$ cat src/rtl/if_buf.sv
// Instruction fetch buffer: an in-order circular FIFO of fetch packets between
// fetch and decode. A faulting fetch blocks further pushes until a redirect flush.
module if_buf #(
    parameter int unsigned PC_WIDTH    = 32,
    parameter int unsigned INSTR_WIDTH = 32,
    parameter int unsigned DEPTH       = 4
) (
    input  logic                       clk,
    input  logic                       rst_n,
    input  logic                       flush_i,
    input  logic                       in_valid_i,
    output logic                       in_ready_o,
    input  logic [PC_WIDTH-1:0]        in_pc_i,
    input  logic [INSTR_WIDTH-1:0]     in_instr_i,
    input  logic                       in_pc_misalign_i,
    input  logic                       in_bus_err_i,
    output logic                       out_valid_o,
    input  logic                       out_ready_i,
    output logic [PC_WIDTH-1:0]        out_pc_o,
    output logic [INSTR_WIDTH-1:0]     out_instr_o,
    output logic                       out_pc_misalign_o,
    output logic                       out_bus_err_o,
    output logic [$clog2(DEPTH):0]     count_o
);

    localparam int unsigned PTR_W = $clog2(DEPTH);
    localparam int unsigned CNT_W = PTR_W + 1;
    localparam logic [CNT_W-1:0] FULL_CNT = CNT_W'(DEPTH);

    typedef struct packed {
        logic [PC_WIDTH-1:0]    pc;
        logic [INSTR_WIDTH-1:0] instr;
        logic                   misalign;
        logic                   bus_err;
    } entry_t;

    entry_t             mem [DEPTH];
    logic [PTR_W-1:0]   wr_ptr;
    logic [PTR_W-1:0]   rd_ptr;
    logic [CNT_W-1:0]   count;
    logic               fault_hold;

    logic               push;
    logic               pop;
    logic               in_fault;

    always_comb begin
        in_ready_o  = (count != FULL_CNT) && !fault_hold;
        out_valid_o = (count != '0);
        push        = in_valid_i && in_ready_o && !flush_i;
        pop         = out_valid_o && out_ready_i && !flush_i;
        in_fault    = in_pc_misalign_i || in_bus_err_i;
    end

    always_ff @(posedge clk or negedge rst_n) begin
        if (!rst_n) begin
            mem        <= '{default: '0};
            wr_ptr     <= '0;
            rd_ptr     <= '0;
            count      <= '0;
            fault_hold <= 1'b0;
        end else if (flush_i) begin
            // Entry contents are left stale; the zeroed count hides them.
            wr_ptr     <= '0;
            rd_ptr     <= '0;
            count      <= '0;
            fault_hold <= 1'b0;
        end else begin
            if (push) begin
                mem[wr_ptr] <= '{pc: in_pc_i, instr: in_instr_i,
                                 misalign: in_pc_misalign_i, bus_err: in_bus_err_i};
                wr_ptr      <= wr_ptr + PTR_W'(1);
                if (in_fault) begin
                    fault_hold <= 1'b1;
                end
            end
            if (pop) begin
                rd_ptr <= rd_ptr + PTR_W'(1);
            end
            case ({push, pop})
                2'b10:   count <= count + CNT_W'(1);
                2'b01:   count <= count - CNT_W'(1);
                default: count <= count;
            endcase
        end
    end

    always_comb begin
        out_pc_o          = mem[rd_ptr].pc;
        out_instr_o       = mem[rd_ptr].instr;
        out_pc_misalign_o = mem[rd_ptr].misalign;
        out_bus_err_o     = mem[rd_ptr].bus_err;
        count_o           = count;
    end

endmodule

$ cat config.mk
export PLATFORM = asap7
export DESIGN_NAME = if_buf
export DESIGN_NICKNAME = d
export VERILOG_FILES = /design/src/rtl/if_buf.sv
export SDC_FILE = /design/constraint.sdc
export NUM_CORES = 1
export LEC_CHECK = 0
export BUFFER_PORTS_ARGS = -buffer_cell BUFx2_ASAP7_75t_R
export CAP_MARGIN = 15
export CORE_ASPECT_RATIO = 0.75
export CORE_MARGIN = 0.75
export CORE_UTILIZATION = 39
export CORNER = TC
export CTS_BUF_LIST = BUFx8_ASAP7_75t_R BUFx16f_ASAP7_75t_R
export CTS_CLUSTER_SIZE = 12
export DETAILED_ROUTE_END_ITERATION = 6
export GPL_TIMING_DRIVEN = 0
export MAX_ROUTING_LAYER = M5
export PLACE_DENSITY = 0.67
export SETUP_SLACK_MARGIN = 30.0
export SLEW_MARGIN = 20
export SYNTH_ARGS = -nofsm -noshare
export SYNTH_HDL_FRONTEND = slang
export SYNTH_SLANG_ARGS = --single-unit
$ cat constraint.sdc
# times in ps, capacitances in fF
create_clock -name clk -period 260 [get_ports clk]
set_input_delay 26 -clock clk [delete_from_list [all_inputs] [get_ports clk]]
set_output_delay 26 -clock clk [all_outputs]
set_load 1 [all_outputs]
==> results.md, run 1 <==
| Step | Item | Reported |
|:---|:---|:---|
| synthesis | Dominant register cell in the synthesized netlist | DFFASRHQNx1_ASAP7_75t_R |
| outcome | Failing checks | negative setup slack |
| finish | Multi-input combinational cell area | 95.4 µm² |
| finish | Count of filler cells inserted in the layout | 2480 |
| detailed routing | Routed vias/inst | 6.90 |
| synthesis | Cell taking the most area after synthesis | DFFASRHQNx1_ASAP7_75t_R |
| finish | Diodes inserted | 0 |
| timing | Share of the clock period used by the worst path after layout | 1.37 |
| synthesis | Post-synth top area share | 0.511 |
| clock network | Depth of the CTS H-tree | 1 |
| finish | Final net count | 2170 |
| clock network | Deepest clock path buffer count | 3 |
| detailed routing | DR DRC count | 0 |
| synthesis | Area contributors post-synth | DFFASRHQNx1_ASAP7_75t_R, NOR2x1_ASAP7_75t_R, AO21x1_ASAP7_75t_R |
| grt | Busiest layer in global routing | M2 |
| clock network | Total clock buffers created by CTS | 26 |
| grt | Overall fraction of global-route tracks in use | 0.143 |
| finish | Growth of design area from synthesis to finish | 47.1% |
| detailed routing | Number of DRC markers in iteration 0 | 381 |
| die | Die height | 21.2 µm |
| synthesis | Number of synthesized register bits | 272 |
| finish | Area of all sequential standard cells | 103 µm² |
| die | Core region area | 510 µm² |
| die | Die W | 27.8 µm |
| power | PwrDens | 18000 nW/µm² |
| finish | Most common cell after layout, fill and taps aside | BUFx2_ASAP7_75t_R |
| grt | Maximum number of pins on one net before global-route repair | 85 |
| die | Cell Rows | 72 |
| finish | Final core utilization | 0.582 |
| timing | Count of final hold-check violations | 0 |
| synthesis | Asr flop ratio synth | 1.00 |
| synthesis | Number of distinct library cells after synthesis | 25 |
| clock network | Clk Latency, worst-skew pair | 96 ps |
| die | Area enclosed by the die boundary | 588 µm² |
| setup path | Critical path start-end classification | flip-flop to output port |
| timing | Final period demand of the worst path | 356 ps |
| timing | Remaining max-slew budget at the tightest pin | 0.383 |
| setup path | Top fanout value on the critical path | 10 |
| die | Starting Density | 0.395 |
| grt | M4 capacity usage during global routing | 0.0212 |
| placed design | Global placement routability congestion | 0.603 |
| detailed routing | Final antenna-violating net count | 0 |
| timing | Final worst slack | -96.4 ps |
| clock network | CTS sink cnt | 272 |
| placed design | Detailed Place HPWL | 3.33 mm |
| setup path | Required time at the endpoint of the critical path | 234 ps |
| detailed routing | Routed wire length | 5.60 mm |
| timing | Setup repair after global routing missed its margin | true |
| job | Max capacitance violation total | 0 |
| setup path | Endpoint kind of the worst setup timing path | output port |
| grt | Aggregate global routing overflow | 0 |
| finish | Post-route standard cell area excluding fillers | 297 µm² |
| detailed routing | Number of detailed-routing iterations run before antenna repair | 4 |
| synthesis | Share of the yosys chip area belonging to registers | 0.511 |
| timing | Slew at the pin closest to its max-slew limit | 197 ps |
| clock network | CTS tree | built |
| grt | First-pass GRT wire length | 8.17 mm |
| clock network | Clock slew seen by the registers of the worst setup and hold paths | 13 ps |
| synthesis | Number of warnings reported in the yosys synthesis log | 1 |
| timing | Final worst clock skew | 9.40 ps |
| grt | Vias in the first global route | 14.3k |
| clock network | Clock Tree Root | BUFx8_ASAP7_75t_R |
| power | Peak supply drop | 8960 µV |
| grt | GR Util M2 | 0.284 |
| finish | Share of final-layout standard cells stronger than drive strength 1 | 0.479 |
| synthesis | Average footprint of a synthesized cell | 0.149 µm² |
| detailed routing | Number of vias in the routed layout | 15.7k |
| power | P_leak | 285 nW |
| synthesis | Count of mapped cells out of synthesis | 1350 |
| setup path | Crit path DAT | 330 ps |
| outcome | Outcome | finished, violations left |
| timing | Count of pins over their slew limit | 0 |
| placed design | Port buffer count | 140 |
| synthesis | Post-Syn Area | 202 µm² |
| power | Final Power | 5.35 mW |
| worst hold path | Worst Hold Class | input port to flip-flop |
| detailed routing | Wire length per cell | 2.45 µm |
| grt | M3 usage in global routing | 0.218 |
| die | Count of pins on the block boundary | 142 |
| finish | Highest-count cells in the layout ignoring fill and taps | BUFx2_ASAP7_75t_R, DFFASRHQNx1_ASAP7_75t_R, TIEHIx1_ASAP7_75t_R, AO21x1_ASAP7_75t_R, NOR2x2_ASAP7_75t_R |
| placed design | Cell area after placement | 231 µm² |
| timing | Count of final setup violators | 336 |
| timing | Achievable Freq | 2.81 GHz |
| setup path | Crit start category | flip-flop |
[registers in the layout (all words and copies together), names as in the netlist]
| register | cells |
|---|---|
| rd_ptr | 2 |
| wr_ptr | 2 |
| count_o | 3 |
| fault_hold | 1 |
| mem | 264 |
[per-layer routing]
metal  wire, µm  vias up
M7            0        -
M3         2720     1106
M4          603      142
M2         2160     8840
M5          122        0
M1            -     5651
M6            0        0
[cell usage after synthesis (2+ instances only)]
master / number
NOR2x1_ASAP7_75t_R: 264
BUFx2_ASAP7_75t_R: 44
AND2x2_ASAP7_75t_R: 5
BUFx12f_ASAP7_75t_R: 12
AO21x2_ASAP7_75t_R: 80
OAI21x1_ASAP7_75t_R: 67
OR2x2_ASAP7_75t_R: 67
BUFx3_ASAP7_75t_R: 45
OA211x2_ASAP7_75t_R: 66
INVx1_ASAP7_75t_R: 76
AND4x1_ASAP7_75t_R: 5
NAND2x1_ASAP7_75t_R: 68
NAND3x1_ASAP7_75t_R: 2
BUFx6f_ASAP7_75t_R: 6
AOI21x1_ASAP7_75t_R: 2
XNOR2x2_ASAP7_75t_R: 3
AND3x1_ASAP7_75t_R: 3
DFFASRHQNx1_ASAP7_75t_R: 272
AO21x1_ASAP7_75t_R: 254
OA21x2_ASAP7_75t_R: 4
[per-stage QoR]
| stage | cells | hold slack, ps | setup slack [ps] | TNS (ps) |
|---|---|---|---|---|
| after floorplan | 1621 | 4.84 | -12.4 | -2570 |
| after global placement | 1942 | 49.5 | -284 | -80211 |
| after detailed placement | 1945 | 37.2 | -37.0 | -9263 |
| after CTS | 2233 | 0.987 | -90.8 | -13034 |
| after global routing | 2280 | 3.12 | -109 | -18292 |
| final | 2280 | 6.51 | -96.4 | -15962 |
[power by group]
group / leakage, nW / switching (mW) / internal, mW
sequential: 49.1 / 0.483 / 1.84
clock: 13.1 / 0.470 / 0.668
combinational: 223 / 0.723 / 1.17
[final cells by class]
| cell class | instances | share of cell area |
|---|---|---|
| Timing Repair Buffer | 450 | 0.161 |
| Sequential cell | 272 | 0.348 |
| Tie cell | 272 | 0.0401 |
| Inverter | 76 | 0.0119 |
| Clock inverter | 1 | 0.000246 |
| Clock buffer | 27 | 0.0277 |
| Multi-Input combinational cell | 894 | 0.322 |
| Tap cell | 181 | 0.0178 |
| Buffer | 107 | 0.0724 |
[worst max-delay path: stages, from the launching register on]
cell,delay [ps]
DFFASRHQNx1_ASAP7_75t_R,66
BUFx6f_ASAP7_75t_R,31
BUFx12f_ASAP7_75t_R,25
BUFx12f_ASAP7_75t_R,24
OA211x2_ASAP7_75t_R,32
AO21x1_ASAP7_75t_R,27
BUFx3_ASAP7_75t_R,21
[path summary, 6_finish.rpt]
path | start | end | slack, ps | cells past startpoint
max in group asynchronous | rst_n | mem[29] | 128 | 7
min reg2reg | mem[163] | mem[163] | 74 | 2
min | in_pc_i[4] | mem[38] | 7 | 5
min in group asynchronous | rst_n | mem[253] | 16 | 6
max | rd_ptr[0] | out_pc_o[11] | -96 | 6
max reg2reg | count_o[0] | mem[212] | -47 | 11
[cell families (layout without fill, tap and decap cells)]
| family | Yosys count | count (layout) | synth area share |
|---|---|---|---|
| AND/OR/NAND/NOR | 417 | 417 | 0.183 |
| other | 1 | 272 | 0.000217 |
| flip-flops | 272 | 272 | 0.511 |
| buffers and inverters | 183 | 661 | 0.0719 |
| AO/OA/AOI/OAI | 474 | 474 | 0.232 |
| XOR/XNOR | 3 | 3 | 0.00239 |
[what timing repair did]
item,4_1_cts,5_1_grt
cloned,34,23
endpoints found under the setup margin,342,342
setup buffers,17,20
pin swaps,30,62
gates resized for setup,361,254
hold buffers,209,2
hold endpoints to repair,377,4
(Power assumes the default switching activity.)
==> run 2: changes to the inputs <==
TNS_END_PERCENT = 30   (was unset)
==> run 2 against run 1 <==
The flow still finishes with violations (negative setup slack). Worst hold slack worse by 2.3 ps. Routed wire length down 3.8%. Non-clock buffer count down 36. Sequential power down 4%. Via count down 1.6%. Critical path type unchanged. Critical endpoint unchanged.
==> results.md, run 2 (synthesis results as in run 1) <==
| Step | Item | Reported |
|:---|:---|:---|
| outcome | Outcome | finished, violations left |
| outcome | Failing checks | negative setup slack |
| timing | Final period demand of the worst path | 351 ps |
| clock network | Depth of the CTS H-tree | 1 |
| clock network | Deepest clock path buffer count | 3 |
| timing | Final worst clock skew | 9.40 ps |
| finish | Most common cell after layout, fill and taps aside | BUFx2_ASAP7_75t_R |
| timing | Summed negative setup slack over all endpoints | -13089 ps |
| placed design | Detailed Place HPWL | 3.35 mm |
| placed design | Placed Cells incl. Taps | 1946 |
| finish | Final net count | 2134 |
| die | Area enclosed by the die boundary | 588 µm² |
| detailed routing | DR DRC count | 0 |
| power | P_leak | 252 nW |
| finish | Count of filler cells inserted in the layout | 2547 |
| timing | Count of final setup violators | 333 |
| job | Max capacitance violation total | 0 |
| grt | Aggregate global routing overflow | 0 |
| worst hold path | Worst hold path cell count | 5 |
| power | Int Power | 3.56 mW |
| placed design | Port buffer count | 140 |
| timing | Achievable Freq | 2.85 GHz |
| timing | Count of pins over their slew limit | 0 |
| detailed routing | Detail Route M3 WL | 2.61 mm |
| finish | Highest-count cells in the layout ignoring fill and taps | BUFx2_ASAP7_75t_R, DFFASRHQNx1_ASAP7_75t_R, TIEHIx1_ASAP7_75t_R, AO21x1_ASAP7_75t_R, NOR2x1_ASAP7_75t_R |
| die | Die height | 21.2 µm |
| setup path | Crit start category | flip-flop |
| power | Switching share of power | 0.305 |
| finish | Growth of design area from synthesis to finish | 38.2% |
| setup path | Setup slack, reg-to-reg | -45 ps |
| clock network | CTS sink cnt | 272 |
| setup path | Capture instance of the worst register-to-register path | mem[59] |
| clock network | Clock Tree Root | BUFx8_ASAP7_75t_R |
| setup path | Top fanout value on the critical path | 8 |
| timing | Remaining max-slew budget at the tightest pin | 0.504 |
| placed design | Placement-stage worst setup slack | -69.9 ps |
| detailed routing | Number of detailed-routing iterations run before antenna repair | 4 |
| die | Core region area | 510 µm² |
| setup path | Number of cells on the worst reg-to-reg path | 11 |
| power | Final Power | 5.13 mW |
| grt | Maximum number of pins on one net before global-route repair | 73 |
| finish | Share of final-layout standard cells stronger than drive strength 1 | 0.398 |
| clock network | Total clock buffers created by CTS | 26 |
| finish | Area of all sequential standard cells | 103 µm² |
| die | Cell Rows | 72 |
| finish | Multi-input combinational cell area | 86.6 µm² |
| power | Part of the power in the clock network | 0.221 |
| timing | Final worst slack | -91.4 ps |
| setup path | Capturing instance or port of the critical path | out_pc_o[11] |
| die | Count of pins on the block boundary | 142 |
| worst hold path | Worst Hold Class | input port to flip-flop |
| finish | Flip-flop count of the largest register after layout | 264 |
| timing | Worst hold-check slack | 4.24 ps |
| finish | Diodes inserted | 0 |
| setup path | First element of the critical path | rd_ptr[0] |
| detailed routing | Routed wl M4 | 539 µm |
| detailed routing | Wire length per cell | 2.40 µm |
| timing | Count of final hold-check violations | 0 |
| power | Power share of the sequential group | 0.435 |
| grt | Vias in the first global route | 14.2k |
| clock network | Clock slew seen by the registers of the worst setup and hold paths | 13 ps |
| detailed routing | Routed vias/inst | 6.90 |
| timing | Share of the clock period used by the worst path after layout | 1.35 |
| detailed routing | Final antenna-violating net count | 0 |
| finish | Largest Register | mem |
| clock network | Clk Latency, worst-skew pair | 96 ps |
| power | Peak supply drop | 6990 µV |
| power | PwrDens | 18400 nW/µm² |
| setup path | Required time at the endpoint of the critical path | 234 ps |
| setup path | Crit path DAT | 325 ps |
| detailed routing | Number of DRC markers in iteration 0 | 326 |
| die | Die W | 27.8 µm |
| grt | Overall fraction of global-route tracks in use | 0.141 |
| setup path | Launch instance of the worst register-to-register path | count_o[0] |
| detailed routing | Number of vias in the routed layout | 15.5k |
| power | Combinational share of power | 0.344 |
| grt | First-pass GRT wire length | 8.03 mm |
| finish | Final Non-Filler Cells | 2244 |
| placed design | Global placement routability congestion | 0.620 |
| timing | Setup repair after global routing missed its margin | true |
| die | Starting Density | 0.395 |
| timing | Slew at the pin closest to its max-slew limit | 159 ps |
| detailed routing | Routed wire length | 5.38 mm |
| setup path | Endpoint kind of the worst setup timing path | output port |
| setup path | Critical path start-end classification | flip-flop to output port |
| power | Sw power | 1.56 mW |
| clock network | CTS tree | built |
| detailed routing | Wire length the detailed router placed on M2 | 2.12 mm |
[run 2: final cells by class]
| class | instances | area share |
|---|---|---|
| Sequential cell | 272 | 0.370 |
| Multi-Input combinational cell | 894 | 0.311 |
| Timing Repair Buffer | 414 | 0.140 |
| Buffer | 107 | 0.0761 |
| Tie cell | 272 | 0.0427 |
| Clock buffer | 27 | 0.0295 |
| Tap cell | 181 | 0.0189 |
| Inverter | 76 | 0.0122 |
| Clock inverter | 1 | 0.000262 |
[run 2: how the worst min path moves through the flow]
stage / end / startpoint / slack (ps)
global route: mem[35] / in_pc_i[1] / 2
detailed placement: mem[138] / rst_n / 30
finish: count_o[2] / out_ready_i / 4
global placement: rd_ptr[0] / flush_i / 50
CTS: count_o[2] / out_ready_i / 1
floorplan: count_o[0] / rst_n / 5
[run 2: power by group through the flow]
| stage | clock network [mW] | logic (mW) | registers, mW |
|---|---|---|---|
| floorplan | 0 | 1.21 | 2.19 |
| global placement | 0 | 1.50 | 2.23 |
| detailed placement | 0 | 1.52 | 2.22 |
| CTS | 1.14 | 1.72 | 2.22 |
| global route | 1.19 | 1.85 | 2.25 |
| finish | 1.14 | 1.76 | 2.23 |
[run 2: metal layers]
| layer | vias up | global-route usage | share of wire |
|---|---|---|---|
| M5 | 0 | 0.0168 | 0.022 |
| M1 | 5580 | - | - |
| M4 | 134 | 0.0190 | 0.10 |
| M3 | 1049 | 0.213 | 0.48 |
| M7 | - | - | 0 |
| M2 | 8730 | 0.280 | 0.39 |
| M6 | 0 | - | 0 |
[run 2: per-stage QoR]
stage          area, µm²  utilization
2_1_floorplan        214            -
3_3_place_gp         230        0.450
3_5_place_dp         232        0.454
4_1_cts              272        0.533
5_1_grt              279        0.546
6_report             279        0.546
[run 2: critical path, cell delays in order, from the launching register on]
cell and delay, ps:
DFFASRHQNx1_ASAP7_75t_R 62, BUFx3_ASAP7_75t_R 25, BUFx12f_ASAP7_75t_R 23, BUFx12f_ASAP7_75t_R 22
NAND2x1_ASAP7_75t_R 9, OA211x2_ASAP7_75t_R 36, AO21x1_ASAP7_75t_R 27, BUFx3_ASAP7_75t_R 21
[run 2: timing repair]
item,4_1_cts,5_1_grt
endpoints found under the hold margin,352,2
cloned,24,10
pin swaps,29,25
setup buffers,20,5
hold buffers,210,1
resized for setup,295,99
setup endpoints to repair,337,376
==> run 3: changes to the inputs <==
ABC_AREA = 1   (was unset)
CAP_MARGIN = 25   (was 15)
==> run 3 against run 2 <==
The flow still finishes with violations (negative setup slack). Critical path depth unchanged. Clock skew shrank 0.83 ps. Total power rose by 16%. Sequential cell count did not move. Sequential share of layout area is 1.4 points higher. Setup slack got worse by 1.5 ps. Register-to-register slack got worse by 21 ps. Cell area shrank 3.6%. Non-clock buffer count fell by 7. Die area down 2.1%. Count of clock-buffer cells in the layout did not move. First-iteration DRC count down 3.7%. Critical path type unchanged.
==> results.md, run 3 <==
| Step | Item | Reported |
|:---|:---|:---|
| synthesis | Share of the yosys chip area belonging to registers | 0.523 |
| finish | Final core utilization | 0.541 |
| finish | Final net count | 2071 |
| grt | Maximum number of pins on one net before global-route repair | 82 |
| clock network | CTS tree | built |
| detailed routing | Number of detailed-routing iterations run before antenna repair | 4 |
| detailed routing | Wire length the detailed router placed on M2 | 2.09 mm |
| worst hold path | Worst Hold Class | input port to async pin |
| finish | Post-route standard cell area excluding fillers | 269 µm² |
| timing | Final worst slack | -92.9 ps |
| setup path | Crit path DAT | 327 ps |
| finish | Growth of design area from synthesis to finish | 36.3% |
| setup path | Number of cells on the worst reg-to-reg path | 11 |
| timing | Remaining max-slew budget at the tightest pin | 0.322 |
| clock network | Deepest clock path buffer count | 3 |
| placed design | Global placement routability congestion | 0.587 |
| setup path | Required time at the endpoint of the critical path | 234 ps |
| synthesis | Post-Syn Area | 197 µm² |
| die | Die W | 27.5 µm |
| timing | Slew at the pin closest to its max-slew limit | 217 ps |
| clock network | CTS sink cnt | 272 |
| synthesis | Post-synth top area share | 0.523 |
| timing | Final period demand of the worst path | 353 ps |
| timing | Share of the clock period used by the worst path after layout | 1.36 |
| synthesis | Dominant register cell in the synthesized netlist | DFFASRHQNx1_ASAP7_75t_R |
| grt | First-pass GRT wire length | 7.81 mm |
| placed design | Placement-stage worst setup slack | -79.2 ps |
| timing | Count of final setup violators | 336 |
| finish | Share of final-layout standard cells stronger than drive strength 1 | 0.422 |
| clock network | Total clock buffers created by CTS | 26 |
| die | Count of pins on the block boundary | 142 |
| die | Area enclosed by the die boundary | 576 µm² |
| placed design | Detailed Place HPWL | 3.23 mm |
| clock network | Clk Latency, worst-skew pair | 94 ps |
| power | Peak supply drop | 9010 µV |
| timing | Final worst clock skew | 8.56 ps |
| timing | Achievable Freq | 2.83 GHz |
| synthesis | Area fraction in and, or, nand and nor cells after synthesis | 0.163 |
| power | Int Power | 4.11 mW |
| detailed routing | Routed wl M4 | 575 µm |
| setup path | Setup slack, reg-to-reg | -66 ps |
| setup path | Capture instance of the worst register-to-register path | mem[257] |
| clock network | Depth of the CTS H-tree | 1 |
| power | PwrDens | 22200 nW/µm² |
| setup path | Crit start category | flip-flop |
| finish | Highest-count cells in the layout ignoring fill and taps | NAND2x1_ASAP7_75t_R, BUFx2_ASAP7_75t_R, DFFASRHQNx1_ASAP7_75t_R, TIEHIx1_ASAP7_75t_R, OA21x2_ASAP7_75t_R |
| die | Core region area | 497 µm² |
| synthesis | Ranking of synthesized cells by instance count | NAND2x1_ASAP7_75t_R, DFFASRHQNx1_ASAP7_75t_R, OA21x2_ASAP7_75t_R, AO21x1_ASAP7_75t_R, BUFx2_ASAP7_75t_R |
| power | P_leak | 247 nW |
| synthesis | Average footprint of a synthesized cell | 0.153 µm² |
| finish | Largest Register | mem |
| placed design | Cell area after placement | 226 µm² |
| timing | Setup repair after global routing missed its margin | true |
| placed design | Port buffer count | 141 |
| synthesis | Number of warnings reported in the yosys synthesis log | 1 |
| detailed routing | Final antenna-violating net count | 0 |
| outcome | Failing checks | negative setup slack |
| clock network | Clock Tree Root | BUFx8_ASAP7_75t_R |
| power | Combinational share of power | 0.427 |
| die | Starting Density | 0.397 |
| synthesis | Area share of fa/ha/maj cells after synthesis | 0 |
| synthesis | Number of synthesized register bits | 272 |
| grt | Overall fraction of global-route tracks in use | 0.140 |
| detailed routing | Number of vias in the routed layout | 15.2k |
| detailed routing | Top Layer Used | M5 |
| power | Switching share of power | 0.310 |
| setup path | Critical path start-end classification | flip-flop to output port |
| outcome | Outcome | finished, violations left |
| die | Cell Rows | 71 |
| detailed routing | Detail Route M3 WL | 2.44 mm |
| detailed routing | DR DRC count | 0 |
| job | Max capacitance violation total | 0 |
| clock network | Clock slew seen by the registers of the worst setup and hold paths | 13 ps |
| timing | Summed negative setup slack over all endpoints | -18272 ps |
| synthesis | Dominant combinational cell family by area after synthesis | compound AO/OA/AOI/OAI gates |
| die | Die height | 21.0 µm |
| power | Part of the power in the clock network | 0.191 |
| detailed routing | Wire length per cell | 2.41 µm |
| power | Power share of the sequential group | 0.382 |
| setup path | Top fanout value on the critical path | 5 |
| timing | Count of final hold-check violations | 0 |
| synthesis | Xor-xnor portion of the synthesized cell area | 0.000813 |
| synthesis | Dominant cell by count in the synthesized netlist | NAND2x1_ASAP7_75t_R |
| grt | Vias in the first global route | 13.8k |
| timing | Count of pins over their slew limit | 0 |
| synthesis | Asr flop ratio synth | 1.00 |
| synthesis | Count of mapped cells out of synthesis | 1287 |
| placed design | Placed Cells incl. Taps | 1880 |
| detailed routing | Routed vias/inst | 6.99 |
| synthesis | Complex-gate fraction of the synthesized area | 0.260 |
| detailed routing | Number of DRC markers in iteration 0 | 314 |
| setup path | Endpoint kind of the worst setup timing path | output port |
| finish | Final Non-Filler Cells | 2178 |
| synthesis | Number of distinct library cells after synthesis | 22 |
| finish | Diodes inserted | 0 |
| synthesis | Cell taking the most area after synthesis | DFFASRHQNx1_ASAP7_75t_R |
| detailed routing | Routed wire length | 5.25 mm |
| finish | Most common cell after layout, fill and taps aside | NAND2x1_ASAP7_75t_R |
| finish | Flip-flop count of the largest register after layout | 264 |
| power | Sw power | 1.85 mW |
| synthesis | Area contributors post-synth | DFFASRHQNx1_ASAP7_75t_R, NAND2x1_ASAP7_75t_R, OA21x2_ASAP7_75t_R |
| setup path | Launch instance of the worst register-to-register path | count_o[0] |
| grt | Aggregate global routing overflow | 0 |
==> run 3: changes by cell type in the layout (fill, tap and decap cells not counted), moves of 27 or more <==
cell	delta
NOR2x2_ASAP7_75t_R	-39
OA211x2_ASAP7_75t_R	-66
OAI21x1_ASAP7_75t_R	-63
NAND2x1_ASAP7_75t_R	+254
INVx1_ASAP7_75t_R	-63
OA21x2_ASAP7_75t_R	+263
OR2x2_ASAP7_75t_R	-67
BUFx12f_ASAP7_75t_R	-27
BUFx3_ASAP7_75t_R	+28
AO21x2_ASAP7_75t_R	-80
NOR2x1_ASAP7_75t_R	-217
==> run 3: logic make-up after synthesis <==
group           count (synthesis)
compound gates                540
xor+xnor                        1
buf+inv                       114
flops                         272
other cells                     1
simple gates                  359
==> run 3: layout make-up <==
| class | instances | area, µm² |
|---|---|---|
| inverters | 14 | 0.758 |
| clock inverters | 1 | 0.0729 |
| tie cells | 272 | 11.9 |
| repair buffers | 414 | 36.9 |
| plain buffers | 100 | 17.8 |
| fillers | 2506 | 228 |
| flip-flops and latches | 272 | 103 |
| well taps | 178 | 5.19 |
| multi-input cells | 900 | 84.8 |
| clock buffers | 27 | 8.22 |
==> run 3: power groups by stage <==
stage / Combinational [mW] / Sequential (mW) / Clock, mW
5_1_grt: 2.65 / 2.30 / 1.19
4_1_cts: 2.44 / 2.27 / 1.15
3_3_place_gp: 2.17 / 2.30 / 0
2_1_floorplan: 1.71 / 2.25 / 0
6_report: 2.54 / 2.28 / 1.14
3_5_place_dp: 2.19 / 2.28 / 0
==> run 3: worst max-delay path by stage <==
stage	startpoint	cells after the start	endpoint	slack, ps
floorplan	count_o[1]	10	mem[107]	-41
global placement	rst_n	1	mem[253]	-283
detailed placement	count_o[1]	9	mem[256]	-79
CTS	rd_ptr[1]	7	out_instr_o[21]	-90
global route	rd_ptr[1]	7	out_instr_o[2]	-102
finish	rd_ptr[1]	7	out_pc_o[28]	-93
==> run 3: critical path, cell delays in order, from the launching register on <==
cell and delay, ps:
DFFASRHQNx1_ASAP7_75t_R 64, BUFx3_ASAP7_75t_R 30, BUFx6f_ASAP7_75t_R 24, BUFx6f_ASAP7_75t_R 22, AO21x1_ASAP7_75t_R 22, AO21x1_ASAP7_75t_R 24
NAND2x1_ASAP7_75t_R 20, BUFx3_ASAP7_75t_R 23
==> run 3: metal layers <==
layer	vias to the layer above	GRT usage
M7	-	-
M6	0	-
M5	0	0.0187
M4	144	0.0220
M3	1087	0.207
M2	8541	0.278
M1	5444	-
==> run 3: metrics by stage <==
stage	total power [mW]	hold WS, ps
finish	5.96	2.05
global route	6.14	0.302
CTS	5.86	2.06
detailed placement	4.47	41.0
global placement	4.47	45.4
floorplan	3.96	4.84
==> run 3: what timing repair did <==
item                                    CTS  global route
hold buffers                            209             0
cloned                                   20             8
hold endpoints to repair                387             0
setup buffers                            21            12
endpoints found under the setup margin  341           342
pin swaps                                18            19
